This run uses the ASAP7 PDK with modified .lib files. The gates' delay, capacitance and power values were changed, so the results differ from those of the original ASAP7. The other PDK files (.lef, .gds, wire RC) are unchanged.

===== src/rtl/fft_stage_sequencer_if.sv =====
`default_nettype none
//==============================================================================
// Module   : fft_stage_sequencer_if
// Brief    : Command and address bus between an FFT controller and the
//            stage sequencer (butterfly read, twiddle index, output phase).
// Revision : 1.0 - initial release
//==============================================================================
interface fft_stage_sequencer_if #(
    parameter int SIZE = 4
);
    logic            start;
    logic            abort;
    logic            ifft;
    logic            en_out;
    logic [SIZE-1:0] rd_ptr;
    logic [SIZE-1:0] rd_ptr_b;
    logic [10:0]     rd_ptr_angle;
    logic [3:0]      stage;
    logic            en_rd;
    logic [SIZE-1:0] out_ptr;
    logic            out_valid;
    logic            finish_FFT;
    logic            done_o;
    logic            busy;

    modport master (
        output start, abort, ifft, en_out,
        input  rd_ptr, rd_ptr_b, rd_ptr_angle, stage, en_rd,
        input  out_ptr, out_valid, finish_FFT, done_o, busy
    );

    modport slave (
        input  start, abort, ifft, en_out,
        output rd_ptr, rd_ptr_b, rd_ptr_angle, stage, en_rd,
        output out_ptr, out_valid, finish_FFT, done_o, busy
    );
endinterface
`default_nettype wire


===== src/rtl/fft_stage_sequencer.sv =====
`default_nettype none
//==============================================================================
// Module   : fft_stage_sequencer
// Brief    : Radix-2 DIT stage sequencer: butterfly operand addresses and
//            twiddle indices per stage, then a paced (bit-reversed) readout.
// Revision : 1.0 - initial release
//==============================================================================
module fft_stage_sequencer #(
    parameter int SIZE       = 4,
    parameter int PIPE_GAP   = 2,
    parameter int OUT_GAP    = 0,
    parameter int BITREV_OUT = 1
) (
    input  logic                  clk,
    input  logic                  rst_n,
    fft_stage_sequencer_if.slave  bus
);

    typedef enum logic [2:0] {
        S_IDLE    = 3'd0,
        S_COMPUTE = 3'd1,
        S_GAP     = 3'd2,
        S_FINISH  = 3'd3,
        S_OUTPUT  = 3'd4,
        S_DONE    = 3'd5
    } state_t;

    localparam int              c_KW         = SIZE - 1;
    localparam int              c_MW         = SIZE + 1;
    localparam logic [SIZE:0]   c_N_WORDS    = {1'b1, {SIZE{1'b0}}};
    localparam logic [3:0]      c_LAST_STAGE = 4'(SIZE);
    localparam logic [3:0]      c_GAP_LOAD   = 4'(PIPE_GAP - 1);
    localparam logic [15:0]     c_OUT_GAP    = 16'(OUT_GAP);

    // span-1 for a stage: selects the butterfly index j inside its group
    function automatic logic [SIZE-1:0] f_mask(input logic [3:0] s);
        return (SIZE'(1) << (s - 4'd1)) - SIZE'(1);
    endfunction

    function automatic logic [SIZE-1:0] f_top(input logic [SIZE-2:0] k, input logic [3:0] s);
        logic [SIZE-1:0] kk;
        logic [SIZE-1:0] msk;
        kk  = {1'b0, k};
        msk = f_mask(s);
        return ((kk & ~msk) << 1) | (kk & msk);
    endfunction

    function automatic logic [SIZE-1:0] f_bot(input logic [SIZE-2:0] k, input logic [3:0] s);
        return f_top(k, s) | (SIZE'(1) << (s - 4'd1));
    endfunction

    function automatic logic [10:0] f_angle(input logic [SIZE-2:0] k, input logic [3:0] s,
                                            input logic inv);
        logic [10:0] a;
        a = 11'({1'b0, k} & f_mask(s)) << (4'd11 - s);
        return inv ? (11'd0 - a) : a;
    endfunction

    function automatic logic [SIZE-1:0] f_bitrev(input logic [SIZE-1:0] m);
        logic [SIZE-1:0] r;
        for (int i = 0; i < SIZE; i++) r[i] = m[SIZE-1-i];
        return r;
    endfunction

    state_t          r_state;
    logic [3:0]      r_stage;
    logic [SIZE-2:0] r_k;
    logic [3:0]      r_gap;
    logic [SIZE:0]   r_m;
    logic [15:0]     r_ogap;
    logic            r_ifft;

    logic [SIZE-1:0] r_rd_ptr;
    logic [SIZE-1:0] r_rd_ptr_b;
    logic [10:0]     r_angle;
    logic [3:0]      r_stage_o;
    logic            r_en_rd;
    logic [SIZE-1:0] r_out_ptr;
    logic            r_out_valid;
    logic            r_finish;
    logic            r_done;
    logic            r_busy;

    logic            w_last_k;
    logic            w_advance;
    logic [SIZE-2:0] w_k_next;
    logic [3:0]      w_stage_next;

    assign w_last_k     = (r_k == '1);
    assign w_k_next     = r_k + c_KW'(1);
    assign w_stage_next = r_stage + 4'd1;
    // end of a stage: either straight out of COMPUTE or after the drain gap
    assign w_advance    = ((r_state == S_COMPUTE) && w_last_k && (PIPE_GAP == 0)) ||
                          ((r_state == S_GAP) && (r_gap == 4'd0));

    always_ff @(posedge clk or negedge rst_n) begin
        if (!rst_n) begin
            r_state     <= S_IDLE;
            r_stage     <= 4'd0;
            r_k         <= '0;
            r_gap       <= 4'd0;
            r_m         <= '0;
            r_ogap      <= 16'd0;
            r_ifft      <= 1'b0;
            r_rd_ptr    <= '0;
            r_rd_ptr_b  <= '0;
            r_angle     <= 11'd0;
            r_stage_o   <= 4'd0;
            r_en_rd     <= 1'b0;
            r_out_ptr   <= '0;
            r_out_valid <= 1'b0;
            r_finish    <= 1'b0;
            r_done      <= 1'b0;
            r_busy      <= 1'b0;
        end else begin
            r_en_rd     <= 1'b0;
            r_out_valid <= 1'b0;
            r_finish    <= 1'b0;
            r_done      <= 1'b0;
            r_stage_o   <= 4'd0;
            if (r_ogap != 16'd0) r_ogap <= r_ogap - 16'd1;

            if (bus.abort) begin
                r_state <= S_IDLE;
                r_busy  <= 1'b0;
                r_stage <= 4'd0;
                r_k     <= '0;
                r_gap   <= 4'd0;
                r_m     <= '0;
                r_ogap  <= 16'd0;
            end else if (w_advance) begin
                if (r_stage == c_LAST_STAGE) begin
                    r_state  <= S_FINISH;
                    r_finish <= 1'b1;
                end else begin
                    r_state    <= S_COMPUTE;
                    r_stage    <= w_stage_next;
                    r_k        <= '0;
                    r_en_rd    <= 1'b1;
                    r_stage_o  <= w_stage_next;
                    r_rd_ptr   <= f_top('0, w_stage_next);
                    r_rd_ptr_b <= f_bot('0, w_stage_next);
                    r_angle    <= f_angle('0, w_stage_next, r_ifft);
                end
            end else begin
                case (r_state)
                    S_IDLE: begin
                        if (bus.start) begin
                            r_state    <= S_COMPUTE;
                            r_busy     <= 1'b1;
                            r_stage    <= 4'd1;
                            r_k        <= '0;
                            r_ifft     <= bus.ifft;
                            r_en_rd    <= 1'b1;
                            r_stage_o  <= 4'd1;
                            r_rd_ptr   <= f_top('0, 4'd1);
                            r_rd_ptr_b <= f_bot('0, 4'd1);
                            r_angle    <= f_angle('0, 4'd1, bus.ifft);
                        end
                    end
                    S_COMPUTE: begin
                        if (w_last_k) begin
                            r_state <= S_GAP;
                            r_gap   <= c_GAP_LOAD;
                        end else begin
                            r_k        <= w_k_next;
                            r_en_rd    <= 1'b1;
                            r_stage_o  <= r_stage;
                            r_rd_ptr   <= f_top(w_k_next, r_stage);
                            r_rd_ptr_b <= f_bot(w_k_next, r_stage);
                            r_angle    <= f_angle(w_k_next, r_stage, r_ifft);
                        end
                    end
                    S_GAP: begin
                        r_gap <= r_gap - 4'd1;
                    end
                    S_FINISH: begin
                        r_state <= S_OUTPUT;
                        r_m     <= '0;
                        r_ogap  <= 16'd0;
                    end
                    S_OUTPUT: begin
                        // r_m reaching N means the last word already went out
                        if (r_m == c_N_WORDS) begin
                            r_state <= S_DONE;
                            r_done  <= 1'b1;
                        end else if (bus.en_out && (r_ogap == 16'd0)) begin
                            r_out_valid <= 1'b1;
                            r_out_ptr   <= (BITREV_OUT != 0) ? f_bitrev(r_m[SIZE-1:0])
                                                             : r_m[SIZE-1:0];
                            r_m         <= r_m + c_MW'(1);
                            r_ogap      <= c_OUT_GAP;
                        end
                    end
                    S_DONE: begin
                        r_state <= S_IDLE;
                        r_busy  <= 1'b0;
                    end
                    default: begin
                        r_state <= S_IDLE;
                        r_busy  <= 1'b0;
                    end
                endcase
            end
        end
    end

    assign bus.rd_ptr       = r_rd_ptr;
    assign bus.rd_ptr_b     = r_rd_ptr_b;
    assign bus.rd_ptr_angle = r_angle;
    assign bus.stage        = r_stage_o;
    assign bus.en_rd        = r_en_rd;
    assign bus.out_ptr      = r_out_ptr;
    assign bus.out_valid    = r_out_valid;
    assign bus.finish_FFT   = r_finish;
    assign bus.done_o       = r_done;
    assign bus.busy         = r_busy;

endmodule
`default_nettype wire


===== src/flat_wrapper.sv =====
// flat-port wrapper written by rule: the top's interface ports become plain ports
module fft_stage_sequencer_flat 
#(
    parameter int SIZE       = 4,
    parameter int PIPE_GAP   = 2,
    parameter int OUT_GAP    = 0,
    parameter int BITREV_OUT = 1
)
  (clk, rst_n, bus_start, bus_abort, bus_ifft, bus_en_out, bus_rd_ptr, bus_rd_ptr_b, bus_rd_ptr_angle, bus_stage, bus_en_rd, bus_out_ptr, bus_out_valid, bus_finish_FFT, bus_done_o, bus_busy);
  fft_stage_sequencer_if #(.SIZE(SIZE)) bus_i ();
  input  logic clk;
  input  logic rst_n;
  input wire logic [$bits(bus_i.start)-1:0] bus_start;
  input wire logic [$bits(bus_i.abort)-1:0] bus_abort;
  input wire logic [$bits(bus_i.ifft)-1:0] bus_ifft;
  input wire logic [$bits(bus_i.en_out)-1:0] bus_en_out;
  output wire logic [$bits(bus_i.rd_ptr)-1:0] bus_rd_ptr;
  output wire logic [$bits(bus_i.rd_ptr_b)-1:0] bus_rd_ptr_b;
  output wire logic [$bits(bus_i.rd_ptr_angle)-1:0] bus_rd_ptr_angle;
  output wire logic [$bits(bus_i.stage)-1:0] bus_stage;
  output wire logic [$bits(bus_i.en_rd)-1:0] bus_en_rd;
  output wire logic [$bits(bus_i.out_ptr)-1:0] bus_out_ptr;
  output wire logic [$bits(bus_i.out_valid)-1:0] bus_out_valid;
  output wire logic [$bits(bus_i.finish_FFT)-1:0] bus_finish_FFT;
  output wire logic [$bits(bus_i.done_o)-1:0] bus_done_o;
  output wire logic [$bits(bus_i.busy)-1:0] bus_busy;
  assign bus_i.start = bus_start;
  assign bus_i.abort = bus_abort;
  assign bus_i.ifft = bus_ifft;
  assign bus_i.en_out = bus_en_out;
  assign bus_rd_ptr = bus_i.rd_ptr;
  assign bus_rd_ptr_b = bus_i.rd_ptr_b;
  assign bus_rd_ptr_angle = bus_i.rd_ptr_angle;
  assign bus_stage = bus_i.stage;
  assign bus_en_rd = bus_i.en_rd;
  assign bus_out_ptr = bus_i.out_ptr;
  assign bus_out_valid = bus_i.out_valid;
  assign bus_finish_FFT = bus_i.finish_FFT;
  assign bus_done_o = bus_i.done_o;
  assign bus_busy = bus_i.busy;
  fft_stage_sequencer #(.SIZE(SIZE), .PIPE_GAP(PIPE_GAP), .OUT_GAP(OUT_GAP), .BITREV_OUT(BITREV_OUT)) u_core (.clk(clk), .rst_n(rst_n), .bus(bus_i));
endmodule

===== config.mk =====
export PLATFORM = asap7
export DESIGN_NAME = fft_stage_sequencer_flat
export DESIGN_NICKNAME = d
export VERILOG_FILES = /design/src/rtl/fft_stage_sequencer_if.sv /design/src/rtl/fft_stage_sequencer.sv /design/src/flat_wrapper.sv
export SDC_FILE = /design/constraint.sdc
export NUM_CORES = 1
export LEC_CHECK = 0
export BUFFER_PORTS_ARGS = -buffer_cell BUFx4_ASAP7_75t_R
export CAP_MARGIN = 10
export CORE_UTILIZATION = 45
export CORNER = WC
export CTS_BUF_LIST = BUFx4_ASAP7_75t_R
export DETAILED_ROUTE_END_ITERATION = 8
export SETUP_SLACK_MARGIN = 40.0
export SYNTH_ARGS = -nofsm -noshare
export SYNTH_HDL_FRONTEND = slang
export SYNTH_SLANG_ARGS = --single-unit
export WC_NLDM_LIB_FILES = /design/modified/asap7sc7p5t_AO_RVT_SS_nldm_211120.lib /design/modified/asap7sc7p5t_INVBUF_RVT_SS_nldm_220122.lib /design/modified/asap7sc7p5t_OA_RVT_SS_nldm_211120.lib /design/modified/asap7sc7p5t_SIMPLE_RVT_SS_nldm_211120.lib /design/modified/asap7sc7p5t_SEQ_RVT_SS_nldm_220123.lib

===== constraint.sdc =====
# times in ps, capacitances in fF
create_clock -name clk -period 1280 [get_ports clk]
set_clock_uncertainty 5 [all_clocks]
set_input_delay 128 -clock clk [delete_from_list [all_inputs] [get_ports clk]]
set_output_delay 128 -clock clk [all_outputs]
set_load 0.5 [all_outputs]

===== asap7_excerpts/config.mk =====
# Some lines of asap7/config.mk
# A value set with ?= is a default, which the design's own settings replace.
export DONT_USE_CELLS          = *x1p*_ASAP7* *xp*_ASAP7*
export DONT_USE_CELLS          += SDF* ICG*
export IO_PLACER_H             ?= M4
export IO_PLACER_V             ?= M5
export PLACE_DENSITY ?= 0.60
export MIN_ROUTING_LAYER       ?= M2
export MIN_CLK_ROUTING_LAYER   ?= M4
export MAX_ROUTING_LAYER       ?= M7

===== asap7_excerpts/tech.lef =====
# Some lines of asap7/lef/asap7_tech_1x_201209.lef
LAYER M1
  TYPE ROUTING ;
  DIRECTION VERTICAL ;
  PITCH 0.036 ;
  WIDTH 0.018 ;
END M1
LAYER M2
  TYPE ROUTING ;
  DIRECTION HORIZONTAL ;
  WIDTH 0.018 ;
  PITCH 0.045 0.036 ;
END M2
LAYER M3
  TYPE ROUTING ;
  DIRECTION VERTICAL ;
  PITCH 0.036 ;
  WIDTH 0.018 ;
END M3
LAYER M4
  TYPE ROUTING ;
  DIRECTION HORIZONTAL ;
  PITCH 0.048 ;
  WIDTH 0.024 ;
END M4
LAYER M5
  TYPE ROUTING ;
  DIRECTION VERTICAL ;
  PITCH 0.048 ;
  WIDTH 0.024 ;
END M5
LAYER M6
  TYPE ROUTING ;
  DIRECTION HORIZONTAL ;
  PITCH 0.064 ;
  WIDTH 0.032 ;
END M6
LAYER M7
  TYPE ROUTING ;
  DIRECTION VERTICAL ;
  PITCH 0.064 ;
  WIDTH 0.032 ;
  TYPE ROUTING ;
  DIRECTION VERTICAL ;
END M7
# Some lines of asap7/lef/asap7sc7p5t_28_R_1x_220121a.lef
SITE asap7sc7p5t
  CLASS CORE ;
  SIZE 0.054 BY 0.270 ;
END asap7sc7p5t

===== asap7_excerpts/setRC.tcl =====
# Some lines of asap7/setRC.tcl
# kohm/um and fF/um, for estimates until the routed wires are extracted.
set_layer_rc -layer M2 -resistance 4.62311E-02 -capacitance 1.84542E-01
set_layer_rc -layer M3 -resistance 3.63251E-02 -capacitance 1.53955E-01
set_layer_rc -layer M4 -resistance 2.03083E-02 -capacitance 1.89434E-01
set_layer_rc -layer M5 -resistance 1.93005E-02 -capacitance 1.71593E-01
set_layer_rc -layer M6 -resistance 1.18619E-02 -capacitance 1.76146E-01
set_layer_rc -layer M7 -resistance 1.25311E-02 -capacitance 1.47030E-01
set_wire_rc -signal -resistance 3.23151E-02 -capacitance 1.73323E-01
set_wire_rc -clock -resistance 5.13971E-02 -capacitance 1.44549E-01

===== asap7_excerpts/modified/cells.lib =====
/* modified .lib (not the original values) */
/* Excerpt of the modified library that the flow read. Cells: for some kinds of gate, the type with
   the most total area after synthesis of run 1. It also covers part of the worst setup path after
   layout of run 1. Some of that path's arcs have their delay table, with only the index points near
   the path's slews and loads. Of an arc's conditions, only those that set its delay on the path are
   kept. Further tables are examples, with their first few index points only. All files have the
   units and conditions of the first. Everything else is left out. */
/* /design/modified/asap7sc7p5t_AO_RVT_SS_nldm_211120.lib (modified) */
library (asap7sc7p5t_AO_RVT_SS_nldm_211120) {
  delay_model : table_lookup;
  capacitive_load_unit (1,ff);
  leakage_power_unit : "1pW";
  time_unit : "1ps";
  voltage_unit : "1V";
  nom_voltage : 0.63;
  lu_table_template (delay_template_7x7_x1) {
    variable_1 : input_net_transition;
    variable_2 : total_output_net_capacitance;
  }
  cell (AO21x1_ASAP7_75t_R) {
    area : 0.08748;
    leakage_power () {
      value : 1531.75;
    }
    pin (Y) {
      direction : output;
      function : "(A1 * A2) + (B)";
      max_capacitance : 46.08;
      timing () {
        related_pin : "A1";
        timing_sense : positive_unate;
        timing_type : combinational;
        cell_rise (delay_template_7x7_x1) {
          index_1 ("5, 10");
          index_2 ("0.72, 1.44");
          values ( \
            "26.9834, 32.7253", \
            "28.3643, 34.1096" \
          );
        }
      }
    }
    pin (A1) {
      direction : input;
      capacitance : 0.627697;
    }
    pin (A2) {
      direction : input;
      capacitance : 0.644467;
    }
    pin (B) {
      direction : input;
      capacitance : 0.645552;
    }
  }
}
/* /design/modified/asap7sc7p5t_INVBUF_RVT_SS_nldm_220122.lib (modified) */
library (asap7sc7p5t_INVBUF_RVT_SS_nldm_211120) {
  lu_table_template (delay_template_7x7_x1) {
    variable_1 : input_net_transition;
    variable_2 : total_output_net_capacitance;
  }
  cell (BUFx2_ASAP7_75t_R) {
    area : 0.0729;
    leakage_power () {
      value : 2357.38;
    }
    pin (Y) {
      direction : output;
      function : "A";
      max_capacitance : 92.16;
      timing () {
        related_pin : "A";
        timing_sense : positive_unate;
        timing_type : combinational;
        cell_rise (delay_template_7x7_x1) {
          index_1 ("5, 10, 20");
          index_2 ("1.44, 2.88, 5.76");
          values ( \
            "37.831, 46.0424, 61.0164", \
            "40.7715, 49.0197, 63.8395", \
            "46.3404, 54.5141, 69.5018" \
          );
        }
      }
    }
    pin (A) {
      direction : input;
      capacitance : 0.653385;
    }
  }
  cell (INVx1_ASAP7_75t_R) {
    area : 0.04374;
    leakage_power () {
      value : 912.234;
    }
    pin (Y) {
      direction : output;
      function : "!A";
      max_capacitance : 46.08;
      timing () {
        related_pin : "A";
        timing_sense : negative_unate;
        timing_type : combinational;
        cell_rise (delay_template_7x7_x1) {
          index_1 ("40, 80, 160");
          index_2 ("2.88, 5.76");
          values ( \
            "35.7986, 53.6864", \
            "48.4263, 68.4223", \
            "65.2952, 93.3342" \
          );
        }
      }
    }
    pin (A) {
      direction : input;
      capacitance : 0.561403;
    }
  }
}
/* /design/modified/asap7sc7p5t_OA_RVT_SS_nldm_211120.lib (modified) */
library (asap7sc7p5t_OA_RVT_SS_nldm_211120) {
  lu_table_template (delay_template_7x7_x1) {
    variable_1 : input_net_transition;
    variable_2 : total_output_net_capacitance;
  }
  cell (OA211x2_ASAP7_75t_R) {
    area : 0.11664;
    pin (Y) {
      direction : output;
      function : "(A1 * B * C) + (A2 * B * C)";
      max_capacitance : 92.16;
      timing () {
        related_pin : "C";
        timing_sense : positive_unate;
        timing_type : combinational;
        when : "(A1 * A2 * B)";
        cell_fall (delay_template_7x7_x1) {
          index_1 ("80, 160, 320");
          index_2 ("1.44, 2.88");
          values ( \
            "76.1168, 81.8005", \
            "100.435, 106.567", \
            "135.086, 141.975" \
          );
        }
      }
    }
    pin (A1) {
      direction : input;
      capacitance : 0.50682;
    }
    pin (A2) {
      direction : input;
      capacitance : 0.539171;
    }
    pin (B) {
      direction : input;
      capacitance : 0.408735;
    }
    pin (C) {
      direction : input;
      capacitance : 0.420175;
    }
  }
  cell (OA21x2_ASAP7_75t_R) {
    area : 0.10206;
    leakage_power () {
      value : 2146.28;
    }
    pin (Y) {
      direction : output;
      function : "(A1 * B) + (A2 * B)";
      max_capacitance : 92.16;
    }
    pin (A1) {
      direction : input;
      capacitance : 0.574566;
    }
    pin (A2) {
      direction : input;
      capacitance : 0.608075;
    }
    pin (B) {
      direction : input;
      capacitance : 0.595401;
    }
  }
}
/* /design/modified/asap7sc7p5t_SIMPLE_RVT_SS_nldm_211120.lib (modified) */
library (asap7sc7p5t_SIMPLE_RVT_SS_nldm_211120) {
  lu_table_template (delay_template_7x7_x1) {
    variable_1 : input_net_transition;
    variable_2 : total_output_net_capacitance;
  }
  power_lut_template (power_template_7x7_x1) {
    variable_1 : input_transition_time;
    variable_2 : total_output_net_capacitance;
  }
  cell (AND2x2_ASAP7_75t_R) {
    area : 0.08748;
    leakage_power () {
      value : 3071.51;
    }
    pin (Y) {
      direction : output;
      function : "(A * B)";
      max_capacitance : 92.16;
      internal_power () {
        related_pin : "B";
        rise_power (power_template_7x7_x1) {
          index_1 ("5, 10, 20");
          index_2 ("1.44, 2.88, 5.76");
          values ( \
            "0.0888627, 0.0927347, 0.0961734", \
            "0.087776, 0.0913914, 0.0949242", \
            "0.0855034, 0.0888518, 0.0921875" \
          );
        }
      }
    }
    pin (A) {
      direction : input;
      capacitance : 0.52357;
    }
    pin (B) {
      direction : input;
      capacitance : 0.573754;
    }
  }
  cell (AND4x1_ASAP7_75t_R) {
    area : 0.10206;
    pin (Y) {
      direction : output;
      function : "(A * B * C * D)";
      max_capacitance : 46.08;
      timing () {
        related_pin : "C";
        timing_sense : positive_unate;
        timing_type : combinational;
        cell_rise (delay_template_7x7_x1) {
          index_1 ("40, 80, 160, 320");
          index_2 ("0.72, 1.44, 2.88");
          values ( \
            "41.8792, 47.3257, 56.5129", \
            "47.528, 53.1258, 62.5597", \
            "56.4471, 62.259, 71.8085", \
            "69.9281, 76.2108, 86.2168" \
          );
        }
      }
    }
    pin (A) {
      direction : input;
      capacitance : 0.647081;
    }
    pin (B) {
      direction : input;
      capacitance : 0.597801;
    }
    pin (C) {
      direction : input;
      capacitance : 0.593552;
    }
    pin (D) {
      direction : input;
      capacitance : 0.615983;
    }
  }
  cell (NAND2x1_ASAP7_75t_R) {
    area : 0.08748;
    leakage_power () {
      value : 1723.63;
    }
    pin (Y) {
      direction : output;
      function : "(!A) + (!B)";
      max_capacitance : 46.08;
      timing () {
        related_pin : "A";
        timing_sense : negative_unate;
        timing_type : combinational;
        cell_rise (delay_template_7x7_x1) {
          index_1 ("5, 10");
          index_2 ("0.72, 1.44");
          values ( \
            "20.9837, 27.6374", \
            "23.2886, 29.9994" \
          );
        }
      }
    }
    pin (A) {
      direction : input;
      capacitance : 1.07288;
    }
    pin (B) {
      direction : input;
      capacitance : 1.07236;
    }
  }
  cell (NOR2x1_ASAP7_75t_R) {
    area : 0.08748;
    leakage_power () {
      value : 1582.46;
    }
    pin (Y) {
      direction : output;
      function : "(!A * !B)";
      max_capacitance : 46.08;
    }
    pin (A) {
      direction : input;
      capacitance : 1.21286;
    }
    pin (B) {
      direction : input;
      capacitance : 1.23279;
    }
  }
  cell (NOR3x1_ASAP7_75t_R) {
    area : 0.16038;
    pin (Y) {
      direction : output;
      function : "(!A * !B * !C)";
      max_capacitance : 46.08;
      timing () {
        related_pin : "C";
        timing_sense : negative_unate;
        timing_type : combinational;
        cell_fall (delay_template_7x7_x1) {
          index_1 ("160, 320");
          index_2 ("2.88, 5.76");
          values ( \
            "87.0069, 110.393", \
            "122.384, 155.061" \
          );
        }
      }
    }
    pin (A) {
      direction : input;
      capacitance : 1.59528;
    }
    pin (B) {
      direction : input;
      capacitance : 1.54639;
    }
    pin (C) {
      direction : input;
      capacitance : 1.48818;
    }
  }
  cell (OR2x2_ASAP7_75t_R) {
    area : 0.08748;
    pin (Y) {
      direction : output;
      function : "(A) + (B)";
      max_capacitance : 92.16;
      timing () {
        related_pin : "B";
        timing_sense : positive_unate;
        timing_type : combinational;
        cell_fall (delay_template_7x7_x1) {
          index_1 ("10, 20, 40, 80, 160");
          index_2 ("5.76, 11.52, 23.04");
          values ( \
            "74.7051, 97.3021, 139.932", \
            "78.9609, 101.591, 144.239", \
            "88.1924, 110.699, 153.348", \
            "103.805, 126.573, 169.112", \
            "124.302, 147.621, 190.726" \
          );
        }
      }
    }
    pin (A) {
      direction : input;
      capacitance : 0.501416;
    }
    pin (B) {
      direction : input;
      capacitance : 0.51603;
    }
  }
  cell (OR3x1_ASAP7_75t_R) {
    area : 0.08748;
    leakage_power () {
      value : 1862.7;
    }
    pin (Y) {
      direction : output;
      function : "(A) + (B) + (C)";
      max_capacitance : 46.08;
    }
    pin (A) {
      direction : input;
      capacitance : 0.58213;
    }
    pin (B) {
      direction : input;
      capacitance : 0.541557;
    }
    pin (C) {
      direction : input;
      capacitance : 0.542109;
    }
  }
  cell (OR4x1_ASAP7_75t_R) {
    area : 0.10206;
    pin (Y) {
      direction : output;
      function : "(A) + (B) + (C) + (D)";
      max_capacitance : 46.08;
      timing () {
        related_pin : "D";
        timing_sense : positive_unate;
        timing_type : combinational;
        cell_rise (delay_template_7x7_x1) {
          index_1 ("10, 20");
          index_2 ("0.72, 1.44");
          values ( \
            "34.425, 41.9596", \
            "39.8698, 47.3796" \
          );
        }
      }
    }
    pin (A) {
      direction : input;
      capacitance : 0.587227;
    }
    pin (B) {
      direction : input;
      capacitance : 0.540473;
    }
    pin (C) {
      direction : input;
      capacitance : 0.536204;
    }
    pin (D) {
      direction : input;
      capacitance : 0.556443;
    }
  }
  cell (TIEHIx1_ASAP7_75t_R) {
    area : 0.04374;
    leakage_power () {
      value : 1.91848;
    }
    pin (H) {
      direction : output;
      function : "1";
    }
  }
  cell (XNOR2x2_ASAP7_75t_R) {
    area : 0.16038;
    leakage_power () {
      value : 5313.54;
    }
    pin (Y) {
      direction : output;
      function : "(A * B) + (!A * !B)";
      max_capacitance : 92.16;
      timing () {
        related_pin : "A";
        timing_sense : positive_unate;
        timing_type : combinational;
        when : "B";
        cell_rise (delay_template_7x7_x1) {
          index_1 ("5, 10, 20");
          index_2 ("1.44, 2.88");
          values ( \
            "37.0598, 43.8992", \
            "38.5978, 45.4396", \
            "41.6291, 48.4584" \
          );
        }
      }
      internal_power () {
        related_pin : "B";
        when : "!A";
        rise_power (power_template_7x7_x1) {
          index_1 ("5, 10, 20");
          index_2 ("1.44, 2.88, 5.76");
          values ( \
            "0.284656, 0.288718, 0.292649", \
            "0.282052, 0.286027, 0.289974", \
            "0.279482, 0.283481, 0.287447" \
          );
        }
      }
    }
    pin (A) {
      direction : input;
      capacitance : 0.902191;
    }
    pin (B) {
      direction : input;
      capacitance : 0.858791;
    }
  }
}
/* /design/modified/asap7sc7p5t_SEQ_RVT_SS_nldm_220123.lib (modified) */
library (asap7sc7p5t_SEQ_RVT_SS_nldm_220123) {
  lu_table_template (delay_template_7x7) {
    variable_1 : input_net_transition;
    variable_2 : total_output_net_capacitance;
  }
  power_lut_template (passive_power_template_7x1) {
    variable_1 : input_transition_time;
  }
  cell (DFFASRHQNx1_ASAP7_75t_R) {
    area : 0.37908;
    leakage_power () {
      value : 4885.36;
    }
    pin (QN) {
      direction : output;
      function : "IQN";
      max_capacitance : 46.08;
      timing () {
        related_pin : "CLK";
        timing_sense : non_unate;
        timing_type : rising_edge;
        cell_rise (delay_template_7x7) {
          index_1 ("20, 40, 80");
          index_2 ("11.52, 23.04, 46.08");
          values ( \
            "134.243, 195.128, 316.367", \
            "139.974, 200.93, 321.806", \
            "148.905, 209.849, 330.85" \
          );
        }
      }
    }
    pin (CLK) {
      direction : input;
      capacitance : 0.529458;
      internal_power () {
        when : "(!D * !RESETN * !SETN * !QN)";
        rise_power (passive_power_template_7x1) {
          index_1 ("5, 10, 20");
          values ( \
            "0.114625, 0.113776, 0.112431" \
          );
        }
      }
    }
    pin (D) {
      direction : input;
      capacitance : 0.643929;
    }
    pin (RESETN) {
      direction : input;
      capacitance : 0.858911;
    }
    pin (SETN) {
      direction : input;
      capacitance : 1.25222;
    }
    ff (IQN,IQNN) {
      clear : "!SETN";
      clocked_on : "CLK";
      next_state : "!D";
      preset : "!RESETN";
    }
  }
}

(results with the modified .lib)
The excerpt's cells in the synthesized netlist of run 1
- instances and area (cell type ; number ; total area (um^2)):
    DFFASRHQNx1 ; 68 ; 25.777
    XNOR2x2 ; 17 ; 2.726
    AND2x2 ; 31 ; 2.712
    NAND2x1 ; 30 ; 2.624
    INVx1 ; 59 ; 2.581
    AO21x1 ; 27 ; 2.362
    AND4x1 ; 22 ; 2.245
    OA21x2 ; 19 ; 1.939
    OR3x1 ; 22 ; 1.925
    NOR2x1 ; 16 ; 1.400
    BUFx2 ; 15 ; 1.094
    OR2x2 ; 10 ; 0.875
    OA211x2 ; 7 ; 0.816
    OR4x1 ; 8 ; 0.816
    NOR3x1 ; 1 ; 0.160
    TIEHIx1 ; 1 ; 0.044
    other types (18) ; 82 ; 9.900
    all cells ; 435 ; 59.997

Cell delays on the worst setup path of the routed design of run 1
Extracted parasitics: loads include the wires, and delays are computed at the effective capacitance, not at the whole load.
- path kind: reg2reg
- clock arrival at the launching flip-flop: 163.2 ps
- arcs (cell type ; arc ; transitions ; wire delay to the input (ps) ; slew at the input (ps) ; load capacitance (fF) ; cell delay (ps) ; arrival at the output (ps)):
    DFFASRHQNx1 ; CLK -> QN ; rise -> rise ; 0.0 ; 60.7 ; 14.52 ; 159.5 ; 322.7
    NOR3x1 ; C -> Y ; rise -> fall ; 1.0 ; 189.0 ; 3.95 ; 102.6 ; 426.4
    OR2x2 ; B -> Y ; fall -> fall ; 0.3 ; 104.3 ; 8.31 ; 119.7 ; 546.5
    OA211x2 ; C -> Y ; fall -> fall ; 0.6 ; 83.0 ; 1.67 ; 77.9 ; 625.0
    OR2x2 ; B -> Y ; fall -> fall ; 0.1 ; 24.1 ; 14.65 ; 113.9 ; 739.0
    INVx1 ; A -> Y ; fall -> rise ; 1.7 ; 131.5 ; 4.06 ; 69.5 ; 810.1
    AND4x1 ; C -> Y ; rise -> rise ; 0.3 ; 89.7 ; 0.63 ; 47.9 ; 858.4
    OR4x1 ; D -> Y ; rise -> rise ; 0.0 ; 19.8 ; 0.70 ; 39.5 ; 898.0
- arrival time: 898.0 ps
- data required time: 1411.1 ps
- setup slack: 513.1 ps

(results with the modified .lib)
==> results of run 1 <==
[where the power goes]
part	internal (mW)	total, mW	switching [mW]
registers	0.0222	0.0333	0.0109
clock network	0.00612	0.0265	0.0204
logic	0.0202	0.0608	0.0397
[final timing paths]
path / cells after the start / end / startpoint
max: 7 / u_core.bus.rd_ptr_b[1]$_DFFE_PN0P_ / u_core.r_k[0]$_DFFE_PN0P_
min: 1 / u_core.bus.stage[1]$_DFF_PN0_ / rst_n
max reg2reg: 7 / u_core.bus.rd_ptr_b[1]$_DFFE_PN0P_ / u_core.r_k[0]$_DFFE_PN0P_
min reg2reg: 1 / u_core.bus.rd_ptr_angle[10]$_DFFE_PN0P_ / u_core.bus.rd_ptr_angle[10]$_DFFE_PN0P_
max in group asynchronous: 2 / u_core.r_ifft$_DFFE_PN0P_ / rst_n
min in group clk: 2 / u_core.r_ifft$_DFFE_PN0P_ / bus_ifft
[routing by layer]
metal / up-vias / share of wire, %
M1: 1621 / -
M2: 2377 / 37
M3: 189 / 54
M4: 31 / 5.7
M5: 0 / 2.8
M6: 0 / 0
M7: - / 0
[sequential cells by signal (all words and copies together) (netlist names)]
register and count:
u_core.r_state 3, u_core.bus.out_ptr 4, u_core.r_k 3, u_core.bus.rd_ptr_b 4, u_core.bus.done_o 1, u_core.r_ogap 16
u_core.r_gap 4, u_core.r_ifft 1, u_core.bus.finish_FFT 1, u_core.r_m 5, u_core.r_stage 4, u_core.bus.stage 4
u_core.bus.en_rd 1, u_core.bus.busy 1, u_core.bus.rd_ptr 4, u_core.bus.rd_ptr_angle 11, u_core.bus.out_valid 1
[placed cells by master, fill, tap and decap left out, drive strengths merged]
cell type,n
AO21,27
DFFASRHQN,68
AO221,2
OA21,19
OR4,8
AND3,22
OAI21,5
XOR2,4
TIEHI,68
OA33,1
OR2,10
NAND3,1
AOI211,4
XNOR2,17
OA22,2
AND4,22
INV,67
AND5,1
NAND2,30
OA211,7
AO31,2
AOI21,7
AO32,16
NOR2,16
BUF,48
OR3,22
NOR3,1
OAI22,7
AOI22,1
AND2,31
[kinds of logic after synthesis]
logic type | Yosys count | share of synthesized area [%]
other | 1 | 0.07290
AND/OR/NAND/NOR | 164 | 24.93
flip-flops | 68 | 42.96
AO/OA/AOI/OAI | 100 | 19.08
XOR/XNOR | 21 | 5.614
buffers and inverters | 81 | 7.339
[final cells by class]
type                    count  area [um2]  area share (%)
clock inverters             7      0.4957          0.7188
well taps                  84       2.449           3.552
clock buffers               9      0.9185           1.332
multi-input cells         285       29.77           43.17
inverters                  60       2.639           3.827
tie cells                  68       2.974           4.313
flip-flops and latches     68       25.78           37.38
repair buffers             39       3.937           5.708
[metrics by stage]
step | setup WS (ps) | power (mW) | hold slack [ps]
3_3_place_gp | 540.1 | 0.09465 | 75.02
3_5_place_dp | 522.6 | 0.09494 | 73.43
2_1_floorplan | 589.1 | 0.08487 | 62.12
4_1_cts | 510.1 | 0.1218 | 15.40
5_1_grt | 482.4 | 0.1279 | 5.024
6_report | 513.1 | 0.1206 | 16.70
==> results.sh, run 1 <==
export IMPL_status="finished, final reports clean"
export IMPL_slew_viol_final=0
export IMPL_fillers=719
export IMPL_netlist_top_cells_area="DFFASRHQNx1, XNOR2x2, AND2x2, NAND2x1, INVx1"
export IMPL_hpwlAfterDp_um=847
export IMPL_worstPathBufferInverterCount=1
export IMPL_die_area_um2=183.5
export IMPL_clock_latency_ps=164
export IMPL_synth_top_area_cell="DFFASRHQNx1"
export IMPL_ys_seq_area_share_pct=42.96
export IMPL_cts_resized_gates=0
export IMPL_async_flop_share_pct=100.0
export IMPL_drcViolationCount=0
export IMPL_antennaDiodeCount=0
export IMPL_cpMostUsedCell="OR2x2"
export IMPL_cts_tree="done"
export IMPL_clkTransAtPathRegs_ps=61
export IMPL_hold_viol=0
export IMPL_path_delay_family="simple AND/OR/NAND/NOR gates"
export IMPL_finalNonFillerCells=620
export IMPL_grt_max_degree=48
export IMPL_max_freq_mhz=1304
export IMPL_cp_required_ps=1411
export IMPL_slew_headroom_pct=15.89
export IMPL_worstMarginPinSlew_ps=269.1
export IMPL_num_rows=42
export IMPL_crit_chain="NOR3x1, OR2x2, OA211x2, OR2x2, INVx1, AND4x1, OR4x1"
export IMPL_ys_warn_count=1
export IMPL_grt_use_m2_pct=16.67
export IMPL_synth_cell_types=34
export IMPL_synthesis_area_um2=60.00
export IMPL_post_drt_wl_per_cell_um=1.848
export IMPL_area_delta_synth_final_pct=14.94
export IMPL_ant_nets=0
export IMPL_worstPathMaxFanout=20
export IMPL_leakagePower_nw=1037
export IMPL_ys_ff_latch=68
export IMPL_critPathKind="reg2reg"
export IMPL_cts_hold_buf=0
export IMPL_cts_root_buf="BUFx4"
export IMPL_min_path_type="in2async"
export IMPL_fin_crit_sh_pct=59.92
export IMPL_dieHeight_um=13.55
export IMPL_viasPerCell=6.803
export IMPL_gp_congestion=0.5310
export IMPL_postCtsSetupBuffers=0
export IMPL_synth_top_cell_area_share_pct=42.96
export IMPL_drive_above_1_share_pct=27.61
export IMPL_post_synth_top_count_cell="DFFASRHQNx1"
export IMPL_first_iter_violations=64
export IMPL_vias=4218
export IMPL_drv_cap=0
export IMPL_power_density_mw_per_mm2=1749
export IMPL_setup_violations_final=0
export IMPL_fin_area_um2=68.96
export IMPL_place_inst=604
export IMPL_drt_total_wl_um=1146
export IMPL_grt_first_pass_wirelength_um=1895
export IMPL_end_kind="flip-flop"
export IMPL_wl_m2_um=427
export IMPL_dieWidth_um=13.55
export IMPL_grt_util_m4_pct=2.053
export IMPL_ys_top_cells_by_count="DFFASRHQNx1, INVx1, AND2x2"
export IMPL_overflow=0
export IMPL_place_area_um2=67.55
export IMPL_cp_start_kind="flip-flop"
export IMPL_nets=537
export IMPL_ir_drop_v=0.0006225
export IMPL_arrival_ps=898
export IMPL_initial_core_util_pct=46.00
export IMPL_fin_tns_setup_ps=0
export IMPL_wl_m3_um=620
export IMPL_crit_path_top_delay_cell="DFFASRHQNx1"
export IMPL_finish_utilization_pct=52.87
export IMPL_ys_flop_type="DFFASRHQNx1"
export IMPL_r2r_slack_ps=513
export IMPL_layout_min_cycle_time_ps=766.9
export IMPL_cts_sinks=68
export IMPL_grt_busiest_layer="M3"
export IMPL_cts_max_path_buffers=2
export IMPL_track_usage_pct=8.101
export IMPL_m4_length_um=65
export IMPL_dr_pass1_iters=4
export IMPL_core_um2=130.4
export IMPL_syn_avg_cell_area_um2=0.1379
export IMPL_ios=38
export IMPL_numCtsBuffers=9
export IMPL_rsz0062_at_grt="false"
export IMPL_grt_pass1_vias=4022
export IMPL_use_m3_pct=17.63
export IMPL_portBuffers=37
export IMPL_synthCells=435
export IMPL_cp_slowest_stage_delay_ps=160
export IMPL_htree_levels=3
(Power assumes the default switching activity.)
==> run 2: changes to the inputs <==
clock period = 804 ps   (was 1280 ps; I/O delays follow)
(results with the modified .lib)
==> run 2 against run 1 <==
Compared with the run above: routed wire length grew 0.70%; die area is the same; first-iteration DRC count grew 48%; sequential cell count is the same; critical path type unchanged; largest power group unchanged; highest routed layer unchanged.
==> results.sh, run 2 (synthesis gave the netlist of run 1 again) <==
export IMPL_r2r_cells=8
export IMPL_initial_core_util_pct=46.00
export IMPL_dieHeight_um=13.55
export IMPL_cp_start_kind="flip-flop"
export IMPL_area_delta_synth_final_pct=16.79
export IMPL_status="finished, final reports clean"
export IMPL_crit_path_top_delay_cell="DFFASRHQNx1"
export IMPL_arrival_ps=854
export IMPL_ir_drop_v=0.001097
export IMPL_worstPathMaxFanout=20
export IMPL_largest_reg_flops=16
export IMPL_fin_crit_sh_pct=89.59
export IMPL_cts_sinks=68
export IMPL_crit_chain="INVx1, OR3x1, OR2x2, OA211x2, OR2x2, INVx1, AND4x1, OR4x1"
export IMPL_drt_total_wl_um=1154
export IMPL_vias=4274
export IMPL_setup_violations_final=0
export IMPL_r2r_slack_ps=84
export IMPL_regMostFlops="u_core.r_ogap"
export IMPL_post_drt_wl_per_cell_um=1.826
export IMPL_end_kind="flip-flop"
export IMPL_dieWidth_um=13.55
export IMPL_clock_latency_ps=164
export IMPL_fin_area_um2=70.07
export IMPL_critPathKind="reg2reg"
export IMPL_fin_ws_ps=83.69
export IMPL_hold_viol=0
export IMPL_portBuffers=37
export IMPL_core_um2=130.4
export IMPL_cts_tree="done"
export IMPL_r2r_end="u_core.bus.rd_ptr_b[1]$_DFFE_PN0P_"
export IMPL_slew_viol_final=0
export IMPL_grt_max_degree=35
export IMPL_power_density_mw_per_mm2=2797
export IMPL_numCtsBuffers=9
export IMPL_drv_cap=0
export IMPL_antennaDiodeCount=0
export IMPL_holdPathStages=4
export IMPL_r2r_start="u_core.r_state[1]$_DFFE_PN0P_"
export IMPL_clkTransAtPathRegs_ps=61
export IMPL_postCtsSetupBuffers=0
export IMPL_worstPathBufferInverterCount=2
export IMPL_cts_root_buf="BUFx4"
export IMPL_dr_pass1_iters=3
export IMPL_post_place_ws_ps=96.15
export IMPL_rsz0062_at_grt="false"
export IMPL_endpoint="u_core.bus.rd_ptr_b[1]$_DFFE_PN0P_"
export IMPL_finish_utilization_pct=53.72
export IMPL_drive_above_1_share_pct=29.38
export IMPL_nets=549
export IMPL_ios=38
export IMPL_cts_max_path_buffers=2
export IMPL_overflow=0
export IMPL_gp_congestion=0.5639
export IMPL_holdWs_ps=12.66
export IMPL_first_iter_violations=95
export IMPL_die_area_um2=183.5
export IMPL_hpwlAfterDp_um=846.4
export IMPL_layout_min_cycle_time_ps=720.3
export IMPL_max_freq_mhz=1388
export IMPL_path_delay_family="simple AND/OR/NAND/NOR gates"
export IMPL_grt_pass1_vias=3937
export IMPL_grt_first_pass_wirelength_um=1895
export IMPL_cts_hold_buf=5
export IMPL_min_path_type="in2reg"
export IMPL_slew_headroom_pct=34.66
export IMPL_cp_required_ps=938
export IMPL_fin_tns_setup_ps=0
export IMPL_worstMarginPinSlew_ps=209.1
export IMPL_place_area_um2=68.03
export IMPL_num_rows=42
export IMPL_track_usage_pct=8.169
export IMPL_cp_slowest_stage_delay_ps=120
export IMPL_crit_start="u_core.r_state[1]$_DFFE_PN0P_"
export IMPL_drcViolationCount=0
export IMPL_viasPerCell=6.763
export IMPL_ant_nets=0
export IMPL_htree_levels=3
export IMPL_path_depth=8
export IMPL_layout_common_cells="DFFASRHQNx1, TIEHIx1, INVx1, BUFx4, AND2x2"
export IMPL_leakagePower_nw=1063
run 2: cell types whose count changed in the layout (fill, tap and decap cells not counted), sizes merged:
cell / change
BUF: +12
run 2: report_power, final:
part	leakage [nW]	total [mW]	internal (mW)	switching, mW
logic	875	0.101	0.0327	0.0670
registers	157	0.0505	0.0354	0.0149
clock network	31.3	0.0449	0.0106	0.0342
run 2: stage by stage:
stage	instances	total power, mW
2_1_floorplan	502	0.1346
3_3_place_gp	610	0.1509
3_5_place_dp	610	0.1514
4_1_cts	631	0.1972
5_1_grt	632	0.2069
6_report	632	0.1960
run 2: routing by layer:
metal  global-route usage, %  routed length, um  part of all wire, %
M2                     17.78                442                   38
M3                     17.05                608                   53
M4                     2.186                 71                  6.2
M5                     2.909                 30                  2.6
M6                         0                  0                    0
M7                         0                  0                    0
run 2: layout make-up:
| class | instances | area [um2] |
|---|---|---|
| Timing Repair Buffer | 51 | 4.928 |
| Clock inverter | 7 | 0.6124 |
| Clock buffer | 9 | 0.9185 |
| Sequential cell | 68 | 25.78 |
| Multi-Input combinational cell | 285 | 29.77 |
| Tie cell | 68 | 2.974 |
| Inverter | 60 | 2.639 |
| Fill cell | 735 | 60.36 |
| Tap cell | 84 | 2.449 |
run 2: tightest hold or removal path, stage by stage:
cell and delay [ps]:
BUFx4 56, AND4x1 33, NAND2x1 25, INVx1 14
run 2: how the worst min path moves through the flow:
| stage | slack [ps] | end | start |
|---|---|---|---|
| 2_1_floorplan | 52 | u_core.bus.busy$_DFFE_PN0P_ | rst_n |
| 3_3_place_gp | 78 | u_core.r_k[2]$_DFFE_PN0P_ | u_core.r_k[2]$_DFFE_PN0P_ |
| 3_5_place_dp | 77 | u_core.bus.rd_ptr_angle[10]$_DFFE_PN0P_ | u_core.bus.rd_ptr_angle[10]$_DFFE_PN0P_ |
| 4_1_cts | 0.8 | u_core.r_ifft$_DFFE_PN0P_ | bus_start |
| 5_1_grt | 2 | u_core.r_ifft$_DFFE_PN0P_ | bus_ifft |
| 6_report | 13 | u_core.bus.out_valid$_DFF_PN0_ | bus_en_out |
==> run 3: changes to the inputs <==
PLACE_DENSITY_LB_ADDON = 0.15   (was not set)
(results with the modified .lib)
==> run 3 against run 2 <==
Compared with the run above: fmax increased by 0.61%; cell count shrank 0.47%; global-route usage shrank 0.25 points; sequential share of layout area is 0.23 points higher; sequential cell count did not move; critical path depth did not move; die area stayed put; combinational power barely moved; critical path type unchanged; highest routed layer unchanged.
==> results.sh, run 3 (synthesis gave the netlist of run 1 again) <==
export IMPL_critPathKind="reg2reg"
export IMPL_worstPathMaxFanout=20
export IMPL_grt_pass1_vias=3910
export IMPL_worstMarginPinSlew_ps=245.1
export IMPL_drcViolationCount=0
export IMPL_antennaDiodeCount=0
export IMPL_portBuffers=37
export IMPL_ant_nets=0
export IMPL_num_rows=42
export IMPL_hpwlAfterDp_um=829.1
export IMPL_slew_headroom_pct=23.41
export IMPL_holdCritStartpoint="bus_en_out"
export IMPL_clkTransAtPathRegs_ps=59
export IMPL_nets=546
export IMPL_layout_min_cycle_time_ps=716.0
export IMPL_first_iter_violations=76
export IMPL_cp_slowest_stage_delay_ps=119
export IMPL_core_um2=130.4
export IMPL_regMostFlops="u_core.r_ogap"
export IMPL_cts_root_buf="BUFx4"
export IMPL_clock_latency_ps=164
export IMPL_post_drt_wl_per_cell_um=1.804
export IMPL_htree_levels=3
export IMPL_drive_above_1_share_pct=28.81
export IMPL_drt_total_wl_um=1135
export IMPL_fillers=728
export IMPL_dieWidth_um=13.55
export IMPL_end_kind="flip-flop"
export IMPL_m4_length_um=85
export IMPL_initial_core_util_pct=46.00
export IMPL_power_density_mw_per_mm2=2765
export IMPL_place_inst=609
export IMPL_vias=4284
export IMPL_grt_first_pass_wirelength_um=1842
export IMPL_wl_m3_um=590
export IMPL_r2r_cells=8
export IMPL_arrival_ps=847
export IMPL_finalNonFillerCells=629
export IMPL_dr_pass1_iters=4
export IMPL_cts_resized_gates=0
export IMPL_leakagePower_nw=1053
export IMPL_r2r_end="u_core.bus.rd_ptr_b[1]$_DFFE_PN0P_"
export IMPL_viasPerCell=6.811
export IMPL_cp_start_kind="flip-flop"
export IMPL_holdPathStages=4
export IMPL_wl_m2_um=431
export IMPL_ios=38
export IMPL_max_freq_mhz=1397
export IMPL_topRoutingLayerUsed="M5"
export IMPL_cts_max_path_buffers=2
export IMPL_slew_viol_final=0
export IMPL_track_usage_pct=7.920
export IMPL_layout_common_cells="DFFASRHQNx1, TIEHIx1, INVx1, BUFx4, AND2x2"
export IMPL_cp_required_ps=935
export IMPL_r2r_start="u_core.r_state[1]$_DFFE_PN0P_"
export IMPL_crit_chain="INVx1, OR3x1, OR2x2, OA211x2, OR2x2, INVx1, AND4x1, OR4x1"
export IMPL_rsz0062_at_grt="false"
export IMPL_cts_sinks=68
export IMPL_area_delta_synth_final_pct=16.06
export IMPL_fin_crit_sh_pct=89.05
export IMPL_status="finished, final reports clean"
export IMPL_hold_end="u_core.bus.out_valid$_DFF_PN0_"
export IMPL_min_path_type="in2reg"
export IMPL_crit_path_top_delay_cell="DFFASRHQNx1"
export IMPL_ir_drop_v=0.0009424
export IMPL_setup_violations_final=0
export IMPL_r2r_slack_ps=88
export IMPL_grt_max_degree=47
export IMPL_drv_cap=0
export IMPL_numCtsBuffers=9
export IMPL_overflow=0
export IMPL_gp_congestion=0.5545
export IMPL_dieHeight_um=13.55
export IMPL_cts_tree="done"
export IMPL_hold_viol=0
export IMPL_largest_reg_flops=16
export IMPL_die_area_um2=183.5
export IMPL_fin_tns_setup_ps=0
## run 3: cell types whose count changed in the layout (fill, tap and decap cells not counted)
cell and delta:
INVx1 +1, BUFx5 -1, BUFx6f -1, INVx4 -1
BUFx3 +1, BUFx2 -2, INVx6 -1, INVx3 -1
INVx2 +2
## run 3: worst max-delay path, delay by kind of cell, from the launching register on
family,cells,cell delay [ps]
buffers and inverters,2,101
AOI/OAI and AO/OA,1,78
and+or+nand+nor,5,386
DFF,1,119
## run 3: through the flow
step                hold slack (ps)  utilization (%)  setup slack, ps  instance area [um2]  total power, mW
floorplan                     52.24                -            113.1                62.93           0.1346
global placement              75.01            52.08            110.1                67.93           0.1499
detailed placement            76.38            52.08            99.16                67.93           0.1506
CTS                           1.714            53.33            87.81                69.56           0.1938
global route                  3.179            53.39            58.88                69.63           0.2037
finish                        14.12            53.39            88.05                69.63           0.1925
## run 3: metal layers
| layer | up-vias | GRT usage (%) |
|---|---|---|
| M7 | - | 0 |
| M5 | 0 | 2.747 |
| M2 | 2407 | 16.90 |
| M4 | 34 | 2.473 |
| M6 | 0 | 0 |
| M3 | 204 | 16.58 |
| M1 | 1639 | - |
## run 3: where the power goes
group          internal (mW)  leakage [nW]  switching [mW]  total, mW
sequential            0.0354           157          0.0164     0.0519
clock                0.00980          27.7          0.0324     0.0422
combinational         0.0325           868          0.0651     0.0984
## run 3: how the worst max path moves through the flow
stage / from / to / slack, ps / cells after the start
detailed placement: u_core.r_state[1]$_DFFE_PN0P_ / u_core.bus.rd_ptr_b[1]$_DFFE_PN0P_ / 99 / 8
global placement: u_core.r_state[1]$_DFFE_PN0P_ / u_core.bus.rd_ptr_b[1]$_DFFE_PN0P_ / 110 / 8
floorplan: u_core.r_state[1]$_DFFE_PN0P_ / u_core.bus.rd_ptr_b[0]$_DFFE_PN0P_ / 113 / 10
CTS: u_core.r_state[1]$_DFFE_PN0P_ / u_core.bus.rd_ptr_b[1]$_DFFE_PN0P_ / 88 / 8
global route: u_core.r_state[1]$_DFFE_PN0P_ / u_core.bus.rd_ptr_b[1]$_DFFE_PN0P_ / 59 / 8
finish: u_core.r_state[1]$_DFFE_PN0P_ / u_core.bus.rd_ptr_b[1]$_DFFE_PN0P_ / 88 / 8
## run 3: layout make-up
class                           count  area, um2  share of cell area [%]
Inverter                           60      2.639                   3.790
Tap cell                           84      2.449                   3.518
Multi-Input combinational cell    285      29.77                   42.76
Timing Repair Buffer               48      4.607                   6.616
Tie cell                           68      2.974                   4.271
Clock inverter                      7     0.4957                  0.7119
Sequential cell                    68      25.78                   37.02
Clock buffer                        9     0.9185                   1.319
## run 3: repair_timing
item                      CTS  global route
hold endpoints to repair   52             1
hold buffers                3             1
setup buffers               0             0
